<file path="src/rtl/sar_pkg.sv">
// Shared definitions for the SAR conversion controller and its host-side result reader.
package sar_pkg;

  localparam int unsigned SAR_DATA_W      = 10;
  localparam int unsigned SAR_TIMEOUT_DEF = 31;

  typedef enum logic [1:0] {
    ST_IDLE  = 2'd0,
    ST_START = 2'd1,
    ST_WAIT  = 2'd2
  } sar_state_e;

endpackage

</file>
<file path="src/rtl/sar_result_fifo.sv">
// First-word-fall-through result buffer; a push into a full FIFO is accepted only
// when a pop happens in the same cycle.
module sar_result_fifo #(
  parameter int unsigned DATA_W     = 10,
  parameter int unsigned FIFO_DEPTH = 4
) (
  input  logic              clk,
  input  logic              rst_n,
  input  logic              push_i,
  input  logic [DATA_W-1:0] data_i,
  input  logic              pop_i,
  output logic [DATA_W-1:0] head_o,
  output logic              valid_o,
  output logic              accept_c_o
);

  localparam int unsigned PTR_W = (FIFO_DEPTH > 1) ? $clog2(FIFO_DEPTH) : 1;
  localparam int unsigned CNT_W = $clog2(FIFO_DEPTH + 1);

  logic [DATA_W-1:0] mem_q [FIFO_DEPTH];
  logic [PTR_W-1:0]  wr_ptr_q, wr_ptr_d;
  logic [PTR_W-1:0]  rd_ptr_q, rd_ptr_d;
  logic [CNT_W-1:0]  count_q, count_d;
  logic [DATA_W-1:0] head_q, head_d;
  logic              valid_q;
  logic              full_c, pop_ok_c, push_ok_c;

  always_comb begin
    full_c    = (count_q == CNT_W'(FIFO_DEPTH));
    pop_ok_c  = pop_i & (count_q != '0);
    push_ok_c = push_i & (~full_c | pop_ok_c);
    wr_ptr_d  = push_ok_c ? wr_ptr_q + PTR_W'(1) : wr_ptr_q;
    rd_ptr_d  = pop_ok_c ? rd_ptr_q + PTR_W'(1) : rd_ptr_q;
    count_d   = count_q + CNT_W'(push_ok_c) - CNT_W'(pop_ok_c);
    // Next head comes straight from data_i when it lands in the slot becoming the head.
    head_d    = head_q;
    if (count_d != '0) begin
      if (push_ok_c && (wr_ptr_q == rd_ptr_d)) begin
        head_d = data_i;
      end else begin
        head_d = mem_q[rd_ptr_d];
      end
    end
  end

  always_ff @(posedge clk) begin
    if (push_ok_c) begin
      mem_q[wr_ptr_q] <= data_i;
    end
  end

  always_ff @(posedge clk or negedge rst_n) begin
    if (!rst_n) begin
      wr_ptr_q <= '0;
      rd_ptr_q <= '0;
      count_q  <= '0;
      head_q   <= '0;
      valid_q  <= 1'b0;
    end else begin
      wr_ptr_q <= wr_ptr_d;
      rd_ptr_q <= rd_ptr_d;
      count_q  <= count_d;
      head_q   <= head_d;
      valid_q  <= (count_d != '0);
    end
  end

  assign head_o     = head_q;
  assign valid_o    = valid_q;
  assign accept_c_o = push_ok_c;

endmodule

</file>
<file path="src/rtl/sar_result_reader.sv">
// Host-side SAR reader: triggers conversions, waits for eoc with a timeout and
// buffers results on a valid/ready stream with sticky overflow/timeout flags.
module sar_result_reader
  import sar_pkg::*;
#(
  parameter int unsigned DATA_W     = SAR_DATA_W,
  parameter int unsigned FIFO_DEPTH = 4,
  parameter int unsigned TIMEOUT    = SAR_TIMEOUT_DEF,
  parameter int unsigned RATE_W     = 8
) (
  input  logic              clk,
  input  logic              rst_n,
  input  logic              enable,
  input  logic [RATE_W-1:0] rate,
  input  logic              single,
  output logic              cnvst,
  input  logic [DATA_W-1:0] sar_in,
  input  logic              eoc_in,
  output logic [DATA_W-1:0] m_data,
  output logic              m_valid,
  input  logic              m_ready,
  output logic              busy,
  output logic              overflow,
  output logic              timeout,
  input  logic              clr_flags,
  output logic [15:0]       conv_count
);

  localparam int unsigned TMO_W = $clog2(TIMEOUT + 1);

  sar_state_e        state_q, state_d;
  logic              pending_q, pending_d;
  logic [RATE_W-1:0] per_cnt_q, per_cnt_d;
  logic [TMO_W-1:0]  tmo_cnt_q, tmo_cnt_d;
  logic              cnvst_q, busy_q, ovf_q, tmo_q;
  logic [15:0]       count_q;
  logic              trig_c, push_c, tmo_hit_c, pop_c, accept_c;

  always_comb begin
    state_d   = state_q;
    pending_d = pending_q;
    per_cnt_d = '0;
    tmo_cnt_d = tmo_cnt_q;
    trig_c    = 1'b0;
    push_c    = 1'b0;
    tmo_hit_c = 1'b0;

    if (enable) begin
      if (per_cnt_q == '0) begin
        per_cnt_d = rate;
        trig_c    = 1'b1;
      end else begin
        per_cnt_d = per_cnt_q - RATE_W'(1);
      end
    end
    if (single || trig_c) begin
      pending_d = 1'b1;
    end

    // Consuming pending in IDLE wins over a coincident trigger (one-deep request).
    case (state_q)
      ST_IDLE: begin
        if (pending_q) begin
          state_d   = ST_START;
          pending_d = 1'b0;
        end
      end
      ST_START: begin
        tmo_cnt_d = '0;
        state_d   = ST_WAIT;
      end
      ST_WAIT: begin
        if (eoc_in) begin
          push_c  = 1'b1;
          state_d = ST_IDLE;
        end else begin
          tmo_cnt_d = tmo_cnt_q + TMO_W'(1);
          if (tmo_cnt_d == TMO_W'(TIMEOUT)) begin
            tmo_hit_c = 1'b1;
            state_d   = ST_IDLE;
          end
        end
      end
      default: state_d = ST_IDLE;
    endcase
  end

  assign pop_c = m_valid & m_ready;

  sar_result_fifo #(
    .DATA_W    (DATA_W),
    .FIFO_DEPTH(FIFO_DEPTH)
  ) u_fifo (
    .clk       (clk),
    .rst_n     (rst_n),
    .push_i    (push_c),
    .data_i    (sar_in),
    .pop_i     (pop_c),
    .head_o    (m_data),
    .valid_o   (m_valid),
    .accept_c_o(accept_c)
  );

  always_ff @(posedge clk or negedge rst_n) begin
    if (!rst_n) begin
      state_q   <= ST_IDLE;
      pending_q <= 1'b0;
      per_cnt_q <= '0;
      tmo_cnt_q <= '0;
      cnvst_q   <= 1'b0;
      busy_q    <= 1'b0;
      ovf_q     <= 1'b0;
      tmo_q     <= 1'b0;
      count_q   <= '0;
    end else begin
      state_q   <= state_d;
      pending_q <= pending_d;
      per_cnt_q <= per_cnt_d;
      tmo_cnt_q <= tmo_cnt_d;
      cnvst_q   <= (state_d == ST_START);
      busy_q    <= (state_d != ST_IDLE);
      if (push_c && !accept_c) begin
        ovf_q <= 1'b1;
      end else if (clr_flags) begin
        ovf_q <= 1'b0;
      end
      if (tmo_hit_c) begin
        tmo_q <= 1'b1;
      end else if (clr_flags) begin
        tmo_q <= 1'b0;
      end
      if (accept_c) begin
        count_q <= count_q + 16'd1;
      end
    end
  end

  assign cnvst      = cnvst_q;
  assign busy       = busy_q;
  assign overflow   = ovf_q;
  assign timeout    = tmo_q;
  assign conv_count = count_q;

endmodule

</file>
<file path="config.mk">
export PLATFORM = asap7
export DESIGN_NAME = sar_result_reader
export DESIGN_NICKNAME = d
export VERILOG_FILES = /design/src/rtl/sar_pkg.sv /design/src/rtl/sar_result_fifo.sv /design/src/rtl/sar_result_reader.sv
export SDC_FILE = /design/constraint.sdc
export NUM_CORES = 1
export LEC_CHECK = 0
export BUFFER_PORTS_ARGS = -buffer_cell BUFx2_ASAP7_75t_R
export CELL_PAD_IN_SITES_DETAIL_PLACEMENT = 1
export CELL_PAD_IN_SITES_GLOBAL_PLACEMENT = 2
export CORE_AREA = 1 1 12.2 16.9
export CORNER = TC
export CTS_CLUSTER_SIZE = 24
export DETAILED_ROUTE_END_ITERATION = 10
export DIE_AREA = 0 0 13.2 17.9
export GPL_TIMING_DRIVEN = 1
export PLACE_DENSITY = 0.88
export SLEW_MARGIN = 20
export SYNTH_ARGS = -nofsm -noshare
export SYNTH_HDL_FRONTEND = slang
export SYNTH_HIERARCHICAL = 1
export SYNTH_MINIMUM_KEEP_SIZE = 0
export SYNTH_SLANG_ARGS = --single-unit
</file>
<file path="constraint.sdc">
# times in ps, capacitances in fF
create_clock -name clk -period 508 [get_ports clk]
set_input_delay 76.2 -clock clk [delete_from_list [all_inputs] [get_ports clk]]
set_output_delay 76.2 -clock clk [all_outputs]
set_load 10 [all_outputs]
</file>
==> summary.md, run 1 <==
| Metric | Value |
|---|---|
| First-pass GRT wire length | `2.192 mm` |
| Async SR Flop Fraction | `a little under three fifths` |
| Hpwl dp | `between 1 and 1.5 mm` |
| Number of global-route vias before repair | `approximately 4.5k` |
| Largest family of logic cells by synthesized area | `compound AO/OA/AOI/OAI gates` |
| Grt ovf | `0` |
| Req. time, crit path | `555 ps` |
| Setup Fix Bufs, Post-CTS | `0` |
| Maxcap violations | `0` |
| Largest net degree at the start of global routing | `54` |
| Synth unique cells | `43` |
| Worst vdd ir | `7500 uV` |
| Post-route minimum period | `roughly 410 ps` |
| Synth warn | `33` |
| Die height | `17.90 um` |
| Die X | `13.20 um` |
| Crit-path max cell delay | `just under 90 ps` |
| Inst Count DP | `roughly 670` |
| Final total power | `1.198 mW` |
| Routed length per placed instance | `1.920 um` |
| P_leak | `53.61 nW` |
| Die area | `~240 sq um` |
| Simple-gate portion of the synthesized area | `between 10% and 20%` |
| Gr usage total | `7.004%` |
| Maximum fanout along the worst path | `12` |
| Hold_buf cts | `0` |
| Starting Density | `40.48%` |
| Non-Filler Instances | `686` |
| Yosys reg bits | `93` |
| Clock Path Buffers | `2` |
| CP dominant cell by count | `INVx1` |
| Latest clock arrival within the worst-skew pair | `66 ps` |
| Clock root cell | `BUFx4` |
| DR pass1 iterations | `3` |
| Final Cycle Share | `80.88%` |
| P&R area growth vs syn | `13.25%` |
| Max Clk Rate | `around 2.4 GHz` |
| Rows | `between 50 and 60` |
| Netlist Area Pre-Place | `70.52 sq um` |
| Clock transition at path regs | `28 ps` |
| Status | `finished, final reports clean` |
| Slew @ Worst Pin | `183.5 ps` |
| Diodes inserted | `0` |
| Worst Hold Class | `input pin to async pin` |
| Critical path arrival | `458 ps` |
| Max H-tree Level | `3` |
| Final-report max-slew violation count | `0` |
| Vias after detailed routing | `4408` |
| Syn Area/Cell | `0.1497 sq um` |
| Critical path's top delay family | `simple AND/OR/NAND/NOR gates` |
| Remaining DRCs | `0` |
| Commonest cells after routing, fill and taps aside | `62 x INVx1, 55 x BUFx2, 53 x DFFASRHQNx1, 53 x TIEHIx1, 45 x NOR2x1` |
| Final Util | `45.85%` |
| Compound-Gate Fraction of Synth Area | `22.41%` |
| Core ar. | `between 150 and 200 sq um` |
| Setup TNS | `0 ps` |
| Post-synthesis cell count | `~470` |
| Setup violations, final | `0` |
| RSZ-0062 raised after global routing | `false` |
| Top Ports | `56` |
| Final antenna-violating net count | `0` |
| CTS tree | `done` |
| Rel. slew slack | `42.66%` |
| Nets | `just under 600` |
| Slowest CP cell | `DFFASRHQNx1` |
| Sequence of cells on the critical path | `INVx1 -> AND3x1 -> OA21x2 -> FAx1 -> INVx1 -> NOR3x2 -> NOR2x2 -> AOI221x1` |
| WL final | `1.317 mm` |
| Final Hold Viols | `0` |
| Buf+Inv Stages, Crit Path | `2` |
| CTS sink cnt | `93` |
| Pwr dens | `15000 nW/um^2` |
| Xor/xnor share of the synthesized area | `5.293%` |
| GP Congestion | `0.5487` |
| CP Launch Type | `register` |
| Worst setup EP type | `register` |
| Seq/Total Area, Yosys | `45.03%` |
| Num CTS Buffers | `9` |
| Iteration-0 DRC count of the detailed router | `between 60 and 70` |
| # resized after CTS | `0` |
| Via/cell ratio | `around 6.4` |
| Adder-Cell Fraction of Synth Area | `less than 1%` |
| Commonest non-fill, non-tap cell in the layout | `INVx1` |
| Share of cells above drive strength 1 | `a little over 30%` |
| Critical path class | `register to register` |
| Final clock skew | `4.303 ps` |
| Port Buffer Count | `55` |
| Main synth FF type | `DFFASRHQNx1` |
==> power breakdown <==
part	internal, mW	switching, mW	total [mW]
combinational	0.289	0.333	0.622
sequential	0.359	0.0930	0.452
clock	0.0453	0.0788	0.124
total	0.693	0.505	1.20
==> final timing paths <==
check	from	end	slack [ps]	cells after the start
worst max-delay path	state_q[1]$_DFF_PN0_	u_fifo/head_o[0]$_DFFE_PN0P_	97	8
worst min-delay path	rst_n	busy$_DFF_PN0_	8	1
worst max register to register	state_q[1]$_DFF_PN0_	u_fifo/head_o[0]$_DFFE_PN0P_	97	8
worst min register to register	timeout$_DFFE_PN0P_	timeout$_DFFE_PN0P_	54	1
max in group asynchronous	rst_n	conv_count[4]$_DFFE_PN0P_	409	3
min in group clk	clr_flags	timeout$_DFFE_PN0P_	16	2
==> sequential cells by signal, summed over array words and instances, names as in the netlist <==
register	flops
cnvst	1
u_fifo/count_q	3
overflow	1
per_cnt_q	8
busy	1
tmo_cnt_q	5
u_fifo/rd_ptr_q	2
u_fifo/mem_q	40
u_fifo/wr_ptr_q	2
conv_count	16
u_fifo/valid_o	1
state_q	1
u_fifo/head_o	10
timeout	1
pending_q	1
==> kinds of logic (layout without fill, tap and decap cells) <==
logic type,Yosys count,count (layout)
compound gates,118,118
xor+xnor,23,23
fa+ha+maj,1,1
buf+inv,91,139
flops,93,93
other cells,2,53
simple gates,143,143
==> cells in the mapped netlist, drive strengths merged (2+ instances only) <==
cell | number | share of area (%)
INV | 65 | 4.1
AO21 | 41 | 5.1
AO211 | 10 | 3.3
NOR3 | 2 | 0.64
BUF | 26 | 3.6
AND4 | 4 | 0.58
AND2 | 20 | 2.6
DFFASRHQN | 53 | 28
NAND2 | 8 | 0.99
XNOR2 | 22 | 5.1
OA31 | 13 | 4.0
OA211 | 5 | 0.83
TIEHI | 2 | 0.12
AOI221 | 10 | 2.9
OR4 | 8 | 1.2
OR5 | 5 | 0.83
OR3 | 13 | 1.6
OR2 | 4 | 0.50
OAI21 | 8 | 1.3
NOR2 | 46 | 5.8
OA21 | 22 | 3.2
AOI21 | 2 | 0.33
DFFHQN | 40 | 17
AO32 | 3 | 0.50
AND3 | 31 | 3.9
==> through the flow <==
| step | hold slack, ps | instance area [sq um] | setup slack, ps |
|---|---|---|---|
| 5_1_grt | 6.416 | 79.87 | 79.45 |
| 6_report | 7.924 | 79.87 | 97.13 |
| 3_3_place_gp | 56.14 | 77.68 | 104.9 |
| 3_5_place_dp | 56.41 | 77.68 | 100.2 |
| 4_1_cts | 15.40 | 79.34 | 98.53 |
| 2_1_floorplan | 53.72 | 72.75 | 108.3 |
==> routing by layer <==
layer	part of all wire, %	vias up	track usage [%]	wire length (um)
M4	4.8	42	1.401	63
M1	-	1714	-	-
M5	2.6	0	2.100	34
M3	53	157	15.30	697
M6	0	0	0	0
M7	0	-	0	0
M2	39	2495	15.19	520
==> worst reg2reg max path, delay by kind of cell (launching register included) <==
| family | cells | stage delay (ps) |
|---|---|---|
| AOI/OAI and AO/OA | 2 | 56 |
| adders and majority gates | 1 | 41 |
| buffers and inverters | 2 | 64 |
| DFF | 1 | 89 |
| and+or+nand+nor | 3 | 142 |
==> final cells by class <==
cell class,instances,area [sq um]
clock inverters,6,0.5686
flip-flops and latches,93,31.76
repair buffers,58,4.622
tie cells,53,2.318
well taps,116,3.383
clock buffers,10,1.094
inverters,65,2.916
multi-input cells,285,33.21
fillers,1100,94.33
(Power assumes the default switching activity.)
==> run 2, diff against run 1 <==
==> constraint.sdc (replaced) <==
# times in ps, capacitances in fF
create_clock -name clk -period 390 [get_ports clk]
set_input_delay 58.5 -clock clk [delete_from_list [all_inputs] [get_ports clk]]
set_output_delay 58.5 -clock clk [all_outputs]
set_load 10 [all_outputs]
==> run 2 against run 1 <==
Net effect: via count about the same; clock power increased by 26%; total power increased by 31%; sequential cell count unchanged.
==> summary.md, run 2 (same netlist as run 1, synthesis figures left out) <==
| Metric | Value |
|---|---|
| Rel. slew slack | `65.86%` |
| Die area | `236.3 sq um` |
| Share of cells above drive strength 1 | `32.71%` |
| Final-report max-slew violation count | `0` |
| Pint | `0.9121 mW` |
| Sequential Power Share | `between 30% and 40%` |
| Port Buffer Count | `55` |
| First-pass GRT wire length | `2.159 mm` |
| Reg-to-reg slack, setup | `37 ps` |
| Worst vdd ir | `8297 uV` |
| Final WS setup | `approximately 37 ps` |
| CTS tree | `done` |
| Status | `finished, final reports clean` |
| Vias after detailed routing | `4406` |
| Final Cycle Share | `around nine tenths` |
| Logic gate share of total power | `a little over half` |
| Pre-CTS WS | `34.64 ps` |
| Setup violations, final | `0` |
| Grt ovf | `0` |
| Final clock skew | `around 5.0 ps` |
| P_leak | `between 50 and 60 nW` |
| Worst Hold Class | `input pin to async pin` |
| Die height | `17.90 um` |
| Multi-input logic area | `33.21 sq um` |
| Fin area | `81.34 sq um` |
| Max Clk Rate | `roughly 2.8 GHz` |
| Reg-to-Reg Start | `u_fifo/count_q[1]$_DFF_PN0_` |
| Hpwl dp | `1.011 mm` |
| Latest clock arrival within the worst-skew pair | `66 ps` |
| WL final | `1.322 mm` |
| # resized after CTS | `0` |
| Commonest cells after routing, fill and taps aside | `61 x INVx1, 58 x BUFx2, 53 x DFFASRHQNx1, 53 x TIEHIx1, 45 x NOR2x1` |
| Clock root cell | `BUFx4` |
| CP Launch Type | `register` |
| Final antenna-violating net count | `0` |
| Worst setup EP type | `register` |
| Path depth of the worst reg2reg path | `7` |
| Commonest non-fill, non-tap cell in the layout | `INVx1` |
| Maxcap violations | `0` |
| CTS sink cnt | `between 90 and 100` |
| Hold_buf cts | `1` |
| Clock transition at path regs | `29 ps` |
| Non-Filler Instances | `700` |
| Die X | `~13 um` |
| Psw | `about 0.66 mW` |
| Largest net degree at the start of global routing | `54` |
| Reg area | `31.76 sq um` |
| Top Ports | `56` |
| Setup Fix Bufs, Post-CTS | `0` |
| Iteration-0 DRC count of the detailed router | `a little over 90` |
| Core ar. | `174.2 sq um` |
| Starting Density | `40.48%` |
| Diodes inserted | `0` |
| Critical path arrival | `399 ps` |
| Routed length per placed instance | `roughly 1.9 um` |
| Dpl cell area | `78.75 sq um` |
| Flip-flop count of the largest register after layout | `40` |
| Post-route minimum period | `~350 ps` |
| Nets | `between 600 and 700` |
| Req. time, crit path | `around 440 ps` |
| Setup TNS | `0 ps` |
| Most flops, register | `u_fifo/mem_q` |
| GP Congestion | `0.5245` |
| Critical path class | `register to register` |
| Remaining DRCs | `0` |
| P&R area growth vs syn | `15.34%` |
| Fillers | `roughly 1.1k` |
| Maximum fanout along the worst path | `12` |
| RSZ-0062 raised after global routing | `false` |
| Pwr dens | `19340 nW/um^2` |
| Via/cell ratio | `around 6.3` |
| Switching Fraction | `42.03%` |
| Max H-tree Level | `3` |
| Clock Path Buffers | `2` |
| DR pass1 iterations | `3` |
| Rows | `58` |
| Gr usage total | `under 10%` |
| Inst Count DP | `680` |
| Slew @ Worst Pin | `109.3 ps` |
| Worst R2R End | `u_fifo/head_o[7]$_DFFE_PN0P_` |
| Final Hold Viols | `0` |
| Num CTS Buffers | `9` |
| Number of global-route vias before repair | `about 4.4k` |
| Clock network fraction of total power | `9.9%` |
==> run 2: changes by cell type in the layout (fill, tap and decap cells not counted), sizes merged <==
cell | previous run | this run
BUF | 68 | 82
CKINVDC | 0 | 2
INV | 71 | 69
==> run 2: worst max-delay path by stage <==
stage | from | endpoint | slack (ps) | depth (start not counted)
6_report | u_fifo/count_q[1]$_DFF_PN0_ | u_fifo/head_o[7]$_DFFE_PN0P_ | 37 | 7
3_5_place_dp | m_ready | u_fifo/head_o[8]$_DFFE_PN0P_ | 35 | 10
3_3_place_gp | m_ready | u_fifo/head_o[8]$_DFFE_PN0P_ | 37 | 10
4_1_cts | u_fifo/count_q[1]$_DFF_PN0_ | u_fifo/head_o[7]$_DFFE_PN0P_ | 36 | 7
5_1_grt | u_fifo/valid_o$_DFF_PN0_ | u_fifo/head_o[8]$_DFFE_PN0P_ | 25 | 10
2_1_floorplan | u_fifo/valid_o$_DFF_PN0_ | conv_count[14]$_DFFE_PN0P_ | 10 | 10
==> run 2: area by class of cell <==
class                   instances  share of cell area (%)
repair buffers                 72                   7.116
flip-flops and latches         93                   39.04
clock inverters                 6                   1.183
tie cells                      53                   2.850
multi-input cells             285                   40.83
inverters                      65                   3.603
clock buffers                  10                   1.219
well taps                     116                   4.158
==> run 2: layer usage <==
layer,GRT usage (%),wire [um],up-vias
M7,0,0,-
M2,15.23,522,2469
M1,-,-,1743
M3,15.12,699,163
M6,0,0,0
M4,1.351,66,31
M5,1.979,33,0
==> run 2: metrics by stage <==
step	util (%)	total power, mW	hold WS [ps]
finish	46.69	1.573	11.83
global route	46.69	1.632	8.133
CTS	46.37	1.579	9.870
detailed placement	45.20	1.428	56.28
global placement	45.20	1.412	55.97
floorplan	-	1.341	37.34
==> run 2: power by group through the flow <==
stage	clock network [mW]	registers, mW	logic [mW]
floorplan	0	0.569	0.771
global placement	0	0.588	0.824
detailed placement	0	0.591	0.837
CTS	0.159	0.581	0.840
global route	0.167	0.589	0.876
finish	0.156	0.580	0.838
==> run 2: critical path, stage by stage, from the launching register on <==
cell and delay, ps:
DFFASRHQNx1 92, BUFx3 38, NAND3x2 20, AO31x2 43
AND3x1 31, OA211x2 45, NOR2x2 36, AOI221x1 23
